File: config.mk
export PLATFORM = ihp-sg13g2
export DESIGN_NAME = div_unit
export DESIGN_NICKNAME = d
export VERILOG_FILES = /design/src/rtl/div_pkg.sv /design/src/rtl/div_sign_fix.sv /design/src/rtl/div_unit.sv
export SDC_FILE = /design/constraint.sdc
export NUM_CORES = 1
export LEC_CHECK = 0
export BUFFER_PORTS_ARGS = -buffer_cell sg13g2_buf_4
export CAP_MARGIN = 20
export CORE_UTILIZATION = 50
export CTS_CLUSTER_SIZE = 5
export DETAILED_ROUTE_END_ITERATION = 10
export PLACE_DENSITY = 0.7
export SETUP_SLACK_MARGIN = 0.4
export SYNTH_ARGS = -nofsm -noshare
export SYNTH_HDL_FRONTEND = slang
export SYNTH_HIERARCHICAL = 1
export SYNTH_SLANG_ARGS = --single-unit
File: constraint.sdc
create_clock -name clk -period 12.69 [get_ports clk]
set_clock_uncertainty 0.1 [all_clocks]
set_input_delay 3.1725 -clock clk [delete_from_list [all_inputs] [get_ports clk]]
set_output_delay 3.1725 -clock clk [all_outputs]
set_load 0.02 [all_outputs]
File: src/rtl/div_pkg.sv
// div_pkg: shared types and sizing for the multicycle divider.
//   div_state_e : FSM state encoding (IDLE, RUN, FIX, DONE)
//   DIV_DATA_W  : operand/result width, also the iteration count
//   DIV_CNT_W   : width of the iteration down-counter (holds 0..DIV_DATA_W)
package div_pkg;

  localparam int DIV_DATA_W = 32;
  localparam int DIV_CNT_W  = $clog2(DIV_DATA_W + 1);

  typedef enum logic [1:0] {
    IDLE = 2'd0,
    RUN  = 2'd1,
    FIX  = 2'd2,
    DONE = 2'd3
  } div_state_e;

endpackage

File: src/rtl/div_sign_fix.sv
// div_sign_fix: combinational conditional two's-complement negate.
// Turns signed operands into magnitudes and restores the result signs.
//   val_i [W] : input value
//   neg_i     : 1 = output the two's complement of val_i, 0 = pass through
//   res_o [W] : result
module div_sign_fix #(
  parameter int W = 32
) (
  input  logic [W-1:0] val_i,
  input  logic         neg_i,
  output logic [W-1:0] res_o
);

  assign res_o = neg_i ? -val_i : val_i;

endmodule

File: src/rtl/div_unit.sv
// div_unit: multicycle signed divider, one quotient bit per cycle
// (restoring division on magnitudes). The quotient goes to lo and the
// remainder to hi; done pulses once per accepted start.
//
// Optional feature macro: DIV_UNSIGNED_EN adds the div_unsigned port (DIVU).
//
// Ports:
//   clk          : rising-edge clock
//   reset        : asynchronous, active-high
//   start        : request, sampled only while busy = 0
//   dividend [W] : signed dividend (A register)
//   divisor  [W] : signed divisor (B register)
//   div_unsigned : (DIV_UNSIGNED_EN only) 1 = treat operands as unsigned
//   busy         : operation in progress
//   done         : one-cycle completion pulse
//   div_zero     : one-cycle pulse with done when the divisor was zero
//   hi       [W] : remainder (held between operations)
//   lo       [W] : quotient (held between operations)
module div_unit
  import div_pkg::*;
#(
  parameter int DATA_W = DIV_DATA_W
) (
  input  logic              clk,
  input  logic              reset,
  input  logic              start,
  input  logic [DATA_W-1:0] dividend,
  input  logic [DATA_W-1:0] divisor,
`ifdef DIV_UNSIGNED_EN
  input  logic              div_unsigned,
`endif
  output logic              busy,
  output logic              done,
  output logic              div_zero,
  output logic [DATA_W-1:0] hi,
  output logic [DATA_W-1:0] lo
);

  div_state_e            state_q;
  logic [DIV_CNT_W-1:0]  cnt_q;
  logic [DATA_W-1:0]     rem_q, quo_q, dvs_q;
  logic                  qneg_q, rneg_q, zpend_q;
  logic                  busy_q, done_q, zero_q;
  logic [DATA_W-1:0]     hi_q, lo_q;

  logic                  uns;
  logic                  dvd_neg, dvs_neg;
  logic [DATA_W-1:0]     dvd_mag, dvs_mag;
  logic [DATA_W:0]       shift_w, trial_w;
  logic [DATA_W-1:0]     rem_d, quo_d;
  logic [DATA_W-1:0]     rem_fix, quo_fix;

`ifdef DIV_UNSIGNED_EN
  assign uns = div_unsigned;
`else
  assign uns = 1'b0;
`endif

  // In unsigned mode the raw operands are already the magnitudes.
  assign dvd_neg = dividend[DATA_W-1] & ~uns;
  assign dvs_neg = divisor[DATA_W-1]  & ~uns;

  div_sign_fix #(.W(DATA_W)) u_dvd_mag (.val_i(dividend), .neg_i(dvd_neg), .res_o(dvd_mag));
  div_sign_fix #(.W(DATA_W)) u_dvs_mag (.val_i(divisor),  .neg_i(dvs_neg), .res_o(dvs_mag));

  // One restoring step. The shifted partial remainder needs one extra bit
  // because it can reach 2*divisor-1; a negative trial keeps the shifted value.
  assign shift_w = {rem_q, quo_q[DATA_W-1]};
  assign trial_w = shift_w - {1'b0, dvs_q};
  assign rem_d   = trial_w[DATA_W] ? shift_w[DATA_W-1:0] : trial_w[DATA_W-1:0];
  assign quo_d   = {quo_q[DATA_W-2:0], ~trial_w[DATA_W]};

  div_sign_fix #(.W(DATA_W)) u_quo_fix (.val_i(quo_q), .neg_i(qneg_q), .res_o(quo_fix));
  div_sign_fix #(.W(DATA_W)) u_rem_fix (.val_i(rem_q), .neg_i(rneg_q), .res_o(rem_fix));

  always_ff @(posedge clk or posedge reset) begin
    if (reset) begin
      state_q <= IDLE;
      cnt_q   <= '0;
      rem_q   <= '0;
      quo_q   <= '0;
      dvs_q   <= '0;
      qneg_q  <= 1'b0;
      rneg_q  <= 1'b0;
      zpend_q <= 1'b0;
      busy_q  <= 1'b0;
      done_q  <= 1'b0;
      zero_q  <= 1'b0;
      hi_q    <= '0;
      lo_q    <= '0;
    end else begin
      done_q <= 1'b0;
      zero_q <= 1'b0;
      case (state_q)
        // DONE is not busy, so it accepts a new start exactly like IDLE.
        IDLE, DONE: begin
          if (start) begin
            rem_q   <= '0;
            quo_q   <= dvd_mag;
            dvs_q   <= dvs_mag;
            qneg_q  <= dvd_neg ^ dvs_neg;
            rneg_q  <= dvd_neg;
            cnt_q   <= DIV_CNT_W'(DATA_W);
            busy_q  <= 1'b1;
            zpend_q <= (divisor == '0);
            // Divide-by-zero passes through FIX for one cycle so done lands
            // one edge after start without writing hi/lo.
            state_q <= (divisor == '0) ? FIX : RUN;
          end else begin
            state_q <= IDLE;
          end
        end
        RUN: begin
          rem_q <= rem_d;
          quo_q <= quo_d;
          cnt_q <= cnt_q - 1'b1;
          if (cnt_q == DIV_CNT_W'(1)) state_q <= FIX;
        end
        FIX: begin
          if (zpend_q) begin
            zero_q <= 1'b1;
          end else begin
            hi_q <= rem_fix;
            lo_q <= quo_fix;
          end
          zpend_q <= 1'b0;
          done_q  <= 1'b1;
          busy_q  <= 1'b0;
          state_q <= DONE;
        end
        default: state_q <= IDLE;
      endcase
    end
  end

  assign busy     = busy_q;
  assign done     = done_q;
  assign div_zero = zero_q;
  assign hi       = hi_q;
  assign lo       = lo_q;

endmodule

Word-level counts from Yosys, hierarchy flattened
Cells that the tools add are included.

storage, ports and cells
  register bits = 174
  input bits = 67

cells by class
  bitwise logic cells = 3
  add/sub/neg operators = 6
  equality and inequality tests = 6
  reduce and logical (&&, ||, !) cells = 9
  mux-type cells = 22

operator list
  cell                                                                count
  32-bit 2-to-1 mux                                                   7
  32-bit negator                                                      4
  32-bit case mux with 2 select lines                                 2
  33-bit by 32-bit subtractor with 33-bit output                      1
  32-bit logical NOT                                                  1
  6-bit case mux with 2 select lines                                  1
  2-bit AND reduction                                                 4
  6-bit by 1-bit == test with 1-bit output, second input constant     1
  2-bit 2-to-1 mux                                                    3
  6-bit 2-to-1 mux                                                    1
  2-bit case mux with 3 select lines                                  1
  6-bit by 1-bit subtractor with 6-bit output, second input constant  1
  1-bit 2-to-1 mux                                                    5
  2-bit == test, second input constant                                2
  2-bit != test, second input constant                                2
  1-bit case mux with 2 select lines                                  2
  2-bit nonzero test                                                  2
  2-bit by 1-bit == test with 1-bit output, second input constant     1
  2-bit logical NOT                                                   1
  1-bit inverter                                                      2
  2-bit OR reduction                                                  1
  1-bit bitwise XOR                                                   1

Depth between registers and ports, before layout
Gate-level depths: netlist of the first run.

  depth in word-level cells = 4
  gate-level depth with buffers = 18
  depth with buffers taken out = 12

Modules after synthesis
Netlist of the first run, hierarchy kept.

modules (own cells, without submodules)
  module        area an instance (sq um)  cells an instance  sequential area each (sq um)  times used
  div_unit      19,498.2                  1,234              8,524.1                       1
  div_sign_fix  1,065.1                   96                 0.0                           4

Least setup slack after synthesis of the first run
No wires, ideal clock.

  path kind = input-to-reg
  start = input dividend[0]
  end = register quo_q[31]
  path slack = 8.278 ns
  required time = 12.462 ns
  arrival = 4.184 ns
  cell stages on the path = 7
  path through = or4_2 > nor4_2 > nand4_1 > o21ai_1 > xnor2_1 > a21oi_1 > o21ai_1

between the ends
  longest elaborated chain between the ends = 4

ends and longest elaborated chain
  what                                 line                RTL
  start: declaration                   div_unit.sv:27      input logic [DATA_W-1:0] dividend,
  32-bit negator                       div_sign_fix.sv:14  assign res_o = neg_i ? -val_i : val_i;
  32-bit 2-to-1 mux                    div_sign_fix.sv:14
  via dvd_mag[31]                      div_unit.sv:48      logic [DATA_W-1:0] dvd_mag, dvs_mag;
  32-bit 2-to-1 mux                    div_unit.sv:97      if (start) begin
  32-bit case mux with 2 select lines  div_unit.sv:94      case (state_q)
  end signal: assignment               div_unit.sv:99      quo_q <= dvd_mag;
  end signal: assignment               div_unit.sv:115     quo_q <= quo_d;
  end: declaration                     div_unit.sv:41      logic [DATA_W-1:0] rem_q, quo_q, dvs_q;

The timed path passes the listed nets, and every way through them passes these cells. The select of a mux whose other input is x is not followed.
A chain may end at the register's enable or synchronous reset.

==> flow_summary.toml, run 1 <==
[cts]
htree_levels = 5
cts_made_buffers = 49
clk_path_buf_depth = 3
clock_latency_ns = 0.38
cts_tree = "done"
cts_root_buf = "buf_8"
post-cts-setup-buffers = 0
clk_pin_slew_ns = 0.03
cts_sinks = 174
hold_buffers = 0
cts_resized = 0

[global_routing]
grt_max_degree = 17
grt_overflow_total = 0
first_global_vias = 11900
antenna_found_initial = 0
grt_usage = 0.0999
grt_pass1_wl_mm = 77.9

[finish]
n_antenna_cell = 0
final_cell_mix = "buf_1 (181), dfrbpq_1 (174), xnor2_1 (158)"
layout_commonest_cell = "buf_1"
area_growth_pct = 14.8
nNetsFinal = 1903
fin_area_um2 = 27300
layout-drive-gt1-share = 0.114

[worst_setup_path]
rr_endpoint = "rem_q[2]$_DFFE_PP0P_"
required_ns = 12.78
arrival_ns = 4.68
r2r_start = "rem_q[7]$_DFFE_PP0P_"
cp-end-kind = "asynchronous set/reset pin"
worst-setup-path-type = "primary input to asynchronous set/reset pin"
reg2reg_slack_ns = 9.20
rr_worst_depth = 16
worstSetupStartpointType = "primary input"
path_max_fanout = 8

[synth]
synth_compound_area_frac = 0.121
synth_cells = 1618
ys_ff_latch = 174
synth_comb_area_leader = "simple AND/OR/NAND/NOR gates"
syn_area_um2 = 23800
synth-xor-area-share = 0.0990
muxShareOfSynthArea = 0.0901
synth.distinct_cells = 39
synth-simple-area-share = 0.267
ys_seq_area_frac = 0.359
syn-num-nets = 1685
yosysWarnings = 7
avgSynthCellArea_um2 = 14.7

[timing]
fin_crit_sh = 0.362
worst_pin_slew_ns = 0.570
whs_ns = 0.201
setup_ws_ns = 8.10
fmax_mhz = 218
drv_slew = 0
slew_headroom = 0.773
fanout_violations = 1
finalSetupViolCount = 0
hold_violations = 0
min_period_ns = 4.59
rsz0062_at_grt = "false"
tns_ns = 0

[detailed_routing]
route.vias.total = 12200
ant_nets = 0
wl_metal4_mm = 1.83
dr.first_iter.drc_count = 804
wl_per_cell_um = 26.6
route.top_layer_used = "Metal5"
wl_mm = 49.2
routedLengthmetal2_mm = 24.3
drcViolationCount = 0
wl_metal3_mm = 23.0
drtPass1Iterations = 4
vias_per_cell = 6.59

[placed_design]
placed_cell_area_um2 = 25700
port_buffers = 133
dp_hpwl_mm = 38.9
pre_cts_ws_ns = 7.69
place.gp.congestion = 0.542

[pwr]
power.total_mw = 3.30
irDropWorstVdd_mv = 3.39
leakage_nw = 1400
powerDensity_nw_per_um2 = 121

[floorplan]
coreArea_um2 = 46800
ios = 134
rows = 57
fp.dieH_um = 253
dieArea_um2 = 64000
start_util = 0.507
tap_cells = 0
die_w_um = 253

[outcome]
status = "finished with violations"
violations = "max-fanout violations"

[worst_hold_path]
min_path_type = "flip-flop to flip-flop"
hold_end = "div_zero$_DFF_PP0_"
holdPathStages = 1
hp-start = "zpend_q$_DFFE_PP0P_"

[flow_run]
max_cap_violations = 0
power by group:
group	switching [mW]	internal, mW
sequential	0.174	1.10
clock	0.185	0.377
combinational	0.802	0.653
total	1.16	2.13
worst max path at each step:
stage | start | cells after the start | slack, ns | endpoint
5_1_grt | reset | 8 | 7.96 | quo_q[29]$_DFFE_PP0P_
3_3_place_gp | reset | 8 | 7.73 | hi[0]$_DFFE_PP0P_
3_5_place_dp | reset | 8 | 7.69 | hi[0]$_DFFE_PP0P_
4_1_cts | reset | 8 | 8.09 | hi[4]$_DFFE_PP0P_
2_1_floorplan | reset | 1 | 6.25 | busy$_DFFE_PP0P_
6_report | reset | 8 | 8.10 | hi[6]$_DFFE_PP0P_
metal layers:
layer | up-vias | GRT usage
Metal2 | 5549 | 0.240
Metal1 | 6256 | -
Metal3 | 362 | 0.167
Metal5 | - | 0
Metal4 | 8 | 0.000203
flip-flops by register name, summed over array words and instances, names as in the netlist, 2 cells and up:
signal,count
hi,32
quo_q,32
lo,32
state_q,2
rem_q,32
dvs_q,32
cnt_q,6
cell families after synthesis:
| logic type | count (synthesis) |
|---|---|
| simple gates | 679 |
| compound gates | 298 |
| buf+inv | 187 |
| flops | 174 |
| xor+xnor | 162 |
| mux | 118 |
critical path, cell delays in order:
cell   delay (ns)
buf_4        0.06
inv_1        0.07
buf_1        0.21
buf_1        0.24
buf_1        0.23
buf_1        0.21
buf_1        0.22
buf_1        0.25
cell usage after synthesis, drive strengths merged:
master / count / area (um^2)
dfrbpq: 174 / 8520
xnor2: 158 / 2290
o21ai: 151 / 1370
nand2: 149 / 1090
buf: 147 / 1310
mux2: 118 / 2140
nand3: 101 / 916
a21oi: 92 / 835
nor4: 80 / 925
and2: 54 / 490
nor2: 53 / 388
or2: 50 / 468
inv: 40 / 220
nand2b: 39 / 354
nand4: 36 / 392
nor3: 36 / 334
nor2b: 31 / 292
a22oi: 30 / 325
or4: 24 / 363
a221oi: 14 / 203
or3: 13 / 165
a21o: 11 / 142
nand3b: 8 / 102
xor2: 4 / 58.1
and3: 3 / 38.1
and4: 2 / 29.0
cell type report:
cell class	instances	area (um^2)
clock inverters	14	76.2
repair buffers	314	3240
clock buffers	49	1500
flip-flops and latches	174	8520
fillers	2537	19600
inverters	40	220
multi-input cells	1257	13700
stage by stage:
| stage | cells | utilization |
|---|---|---|
| detailed placement | 1785 | 0.549 |
| CTS | 1848 | 0.582 |
| global route | 1848 | 0.582 |
| floorplan | 1618 | - |
| finish | 1848 | 0.582 |
| global placement | 1785 | 0.549 |
Power figures use the tool's default switching activity.
==> run 2, diff against run 1 <==
==> constraint.sdc (replaced) <==
create_clock -name clk -period 4.51 [get_ports clk]
set_clock_uncertainty 0.1 [all_clocks]
set_input_delay 1.1275 -clock clk [delete_from_list [all_inputs] [get_ports clk]]
set_output_delay 1.1275 -clock clk [all_outputs]
set_load 0.02 [all_outputs]
==> run 2 against run 1 <==
Net effect: total power rose to 2.8 times the previous value; design area is essentially flat; sequential share of layout area is essentially flat; clock power rose to 2.8 times the previous value; worst setup slack got worse by 6.6 ns; critical path type is now flip-flop to flip-flop; highest routed layer is now Metal4; register-to-register slack worse by 7.7 ns; flip-flop and latch count unchanged; via count grew 0.11%; the run still ends with max-fanout violations unresolved.
==> flow_summary.toml, run 2 (synthesized netlist as in run 1, its figures left out) <==
[placed_design]
port_buffers = 133
dp_hpwl_mm = 39.2
place.gp.congestion = 0.547
pre_cts_ws_ns = 1.55

[timing]
min_period_ns = 3.01
worst_pin_slew_ns = 0.408
hold_violations = 0
fanout_violations = 1
fmax_mhz = 332
tns_ns = 0
rsz0062_at_grt = "false"
slew_headroom = 0.837
fin_crit_sh = 0.668
drv_slew = 0
finalSetupViolCount = 0
setup_ws_ns = 1.50

[cts]
hold_buffers = 0
cts_sinks = 174
post-cts-setup-buffers = 0
htree_levels = 5
clk_pin_slew_ns = 0.03
cts_tree = "done"
clk_path_buf_depth = 3
cts_made_buffers = 49
cts_root_buf = "buf_8"
cts_resized = 0
clock_latency_ns = 0.37

[global_routing]
first_global_vias = 11900
antenna_found_initial = 0
grt_pass1_wl_mm = 78.6
grt_overflow_total = 0
grt_max_degree = 17
grt_usage = 0.101

[detailed_routing]
vias_per_cell = 6.60
drcViolationCount = 0
routedLengthmetal2_mm = 24.3
wl_metal4_mm = 2.02
ant_nets = 0
dr.first_iter.drc_count = 865
wl_mm = 49.3
route.vias.total = 12200
wl_per_cell_um = 26.7
drtPass1Iterations = 5
wl_metal3_mm = 23.0

[worst_hold_path]
hp-start = "zpend_q$_DFFE_PP0P_"
hold_end = "div_zero$_DFF_PP0_"
holdPathStages = 1
min_path_type = "flip-flop to flip-flop"

[pwr]
powerDensity_nw_per_um2 = 339
irDropWorstVdd_mv = 5.83
leakage_nw = 1400

[floorplan]
die_w_um = 253
dieArea_um2 = 64000
ios = 134
rows = 57
tap_cells = 0
coreArea_um2 = 46800
start_util = 0.507
fp.dieH_um = 253

[finish]
final_cell_mix = "buf_1 (180), dfrbpq_1 (174), xnor2_1 (158)"
layout-drive-gt1-share = 0.115
layout_commonest_cell = "buf_1"
area_growth_pct = 14.8
n_antenna_cell = 0
nNetsFinal = 1902

[outcome]
violations = "max-fanout violations"
status = "finished with violations"

[worst_setup_path]
reg2reg_slack_ns = 1.50
r2r_start = "rem_q[7]$_DFFE_PP0P_"
cp_slowest_stage_delay_ns = 0.27
rr_endpoint = "rem_q[1]$_DFFE_PP0P_"
rr_worst_depth = 16
arrival_ns = 3.15
worst-setup-path-type = "flip-flop to flip-flop"
crit_slowest_cell = "dfrbpq_1"
cp-end-kind = "flip-flop"
path_max_fanout = 8
worstSetupStartpointType = "flip-flop"
required_ns = 4.65
crit_chain = "xnor2_1 > nand3b_1 > nor4_1 > and4_1 > o21ai_1 > nand3_1 > buf_1 > nand2_1 > o21ai_1 > o21ai_1 > nand2_2 > buf_1 > buf_1 > buf_1 > mux2_1 > nand4_1"
crit_top_cell = "buf_1"

[flow_run]
max_cap_violations = 0
[run 2: layout make-up]
cell class | count | area (um^2)
flip-flops and latches | 174 | 8520
repair buffers | 313 | 3240
inverters | 40 | 221
clock buffers | 49 | 1500
multi-input cells | 1257 | 13700
fillers | 2524 | 19600
clock inverters | 14 | 76.2
[run 2: routing by layer]
metal	global-route usage	share of wire	vias up
Metal1	-	-	6267
Metal2	0.243	0.49	5497
Metal3	0.167	0.47	424
Metal4	0.00101	0.041	0
Metal5	0	0	-
[run 2: where the power goes]
group          internal [mW]  switching, mW
registers               3.11          0.477
clock network           1.06          0.528
logic                   1.83           2.24
total                   6.00           3.25
[run 2: worst max-delay path by stage]
stage,startpoint,to,slack (ns)
finish,rem_q[7]$_DFFE_PP0P_,rem_q[1]$_DFFE_PP0P_,1.50
global route,rem_q[7]$_DFFE_PP0P_,rem_q[7]$_DFFE_PP0P_,1.26
CTS,rem_q[7]$_DFFE_PP0P_,rem_q[1]$_DFFE_PP0P_,1.53
detailed placement,rem_q[7]$_DFFE_PP0P_,rem_q[24]$_DFFE_PP0P_,1.55
global placement,rem_q[7]$_DFFE_PP0P_,rem_q[1]$_DFFE_PP0P_,1.66
floorplan,reset,busy$_DFFE_PP0P_,1.57
[run 2: critical path, delay by kind of cell (launching register included)]
family | cells | cell delay (ns)
AOI/OAI and AO/OA | 3 | 0.50
xor gates and xnor gates | 1 | 0.13
buffers and inverters | 4 | 0.75
DFF | 1 | 0.27
muxes | 1 | 0.14
and+or+nand+nor | 7 | 0.98
[run 2: through the flow]
| step | hold WS [ns] | util | instances | total power [mW] | cell area, um^2 |
|---|---|---|---|---|---|
| floorplan | 0.166 | - | 1618 | 6.52 | 23800 |
| detailed placement | 0.181 | 0.548 | 1784 | 7.64 | 25700 |
| global placement | 0.173 | 0.548 | 1784 | 7.53 | 25700 |
| finish | 0.190 | 0.582 | 1847 | 9.25 | 27300 |
| CTS | 0.190 | 0.582 | 1847 | 9.25 | 27300 |
| global route | 0.214 | 0.582 | 1847 | 9.83 | 27300 |
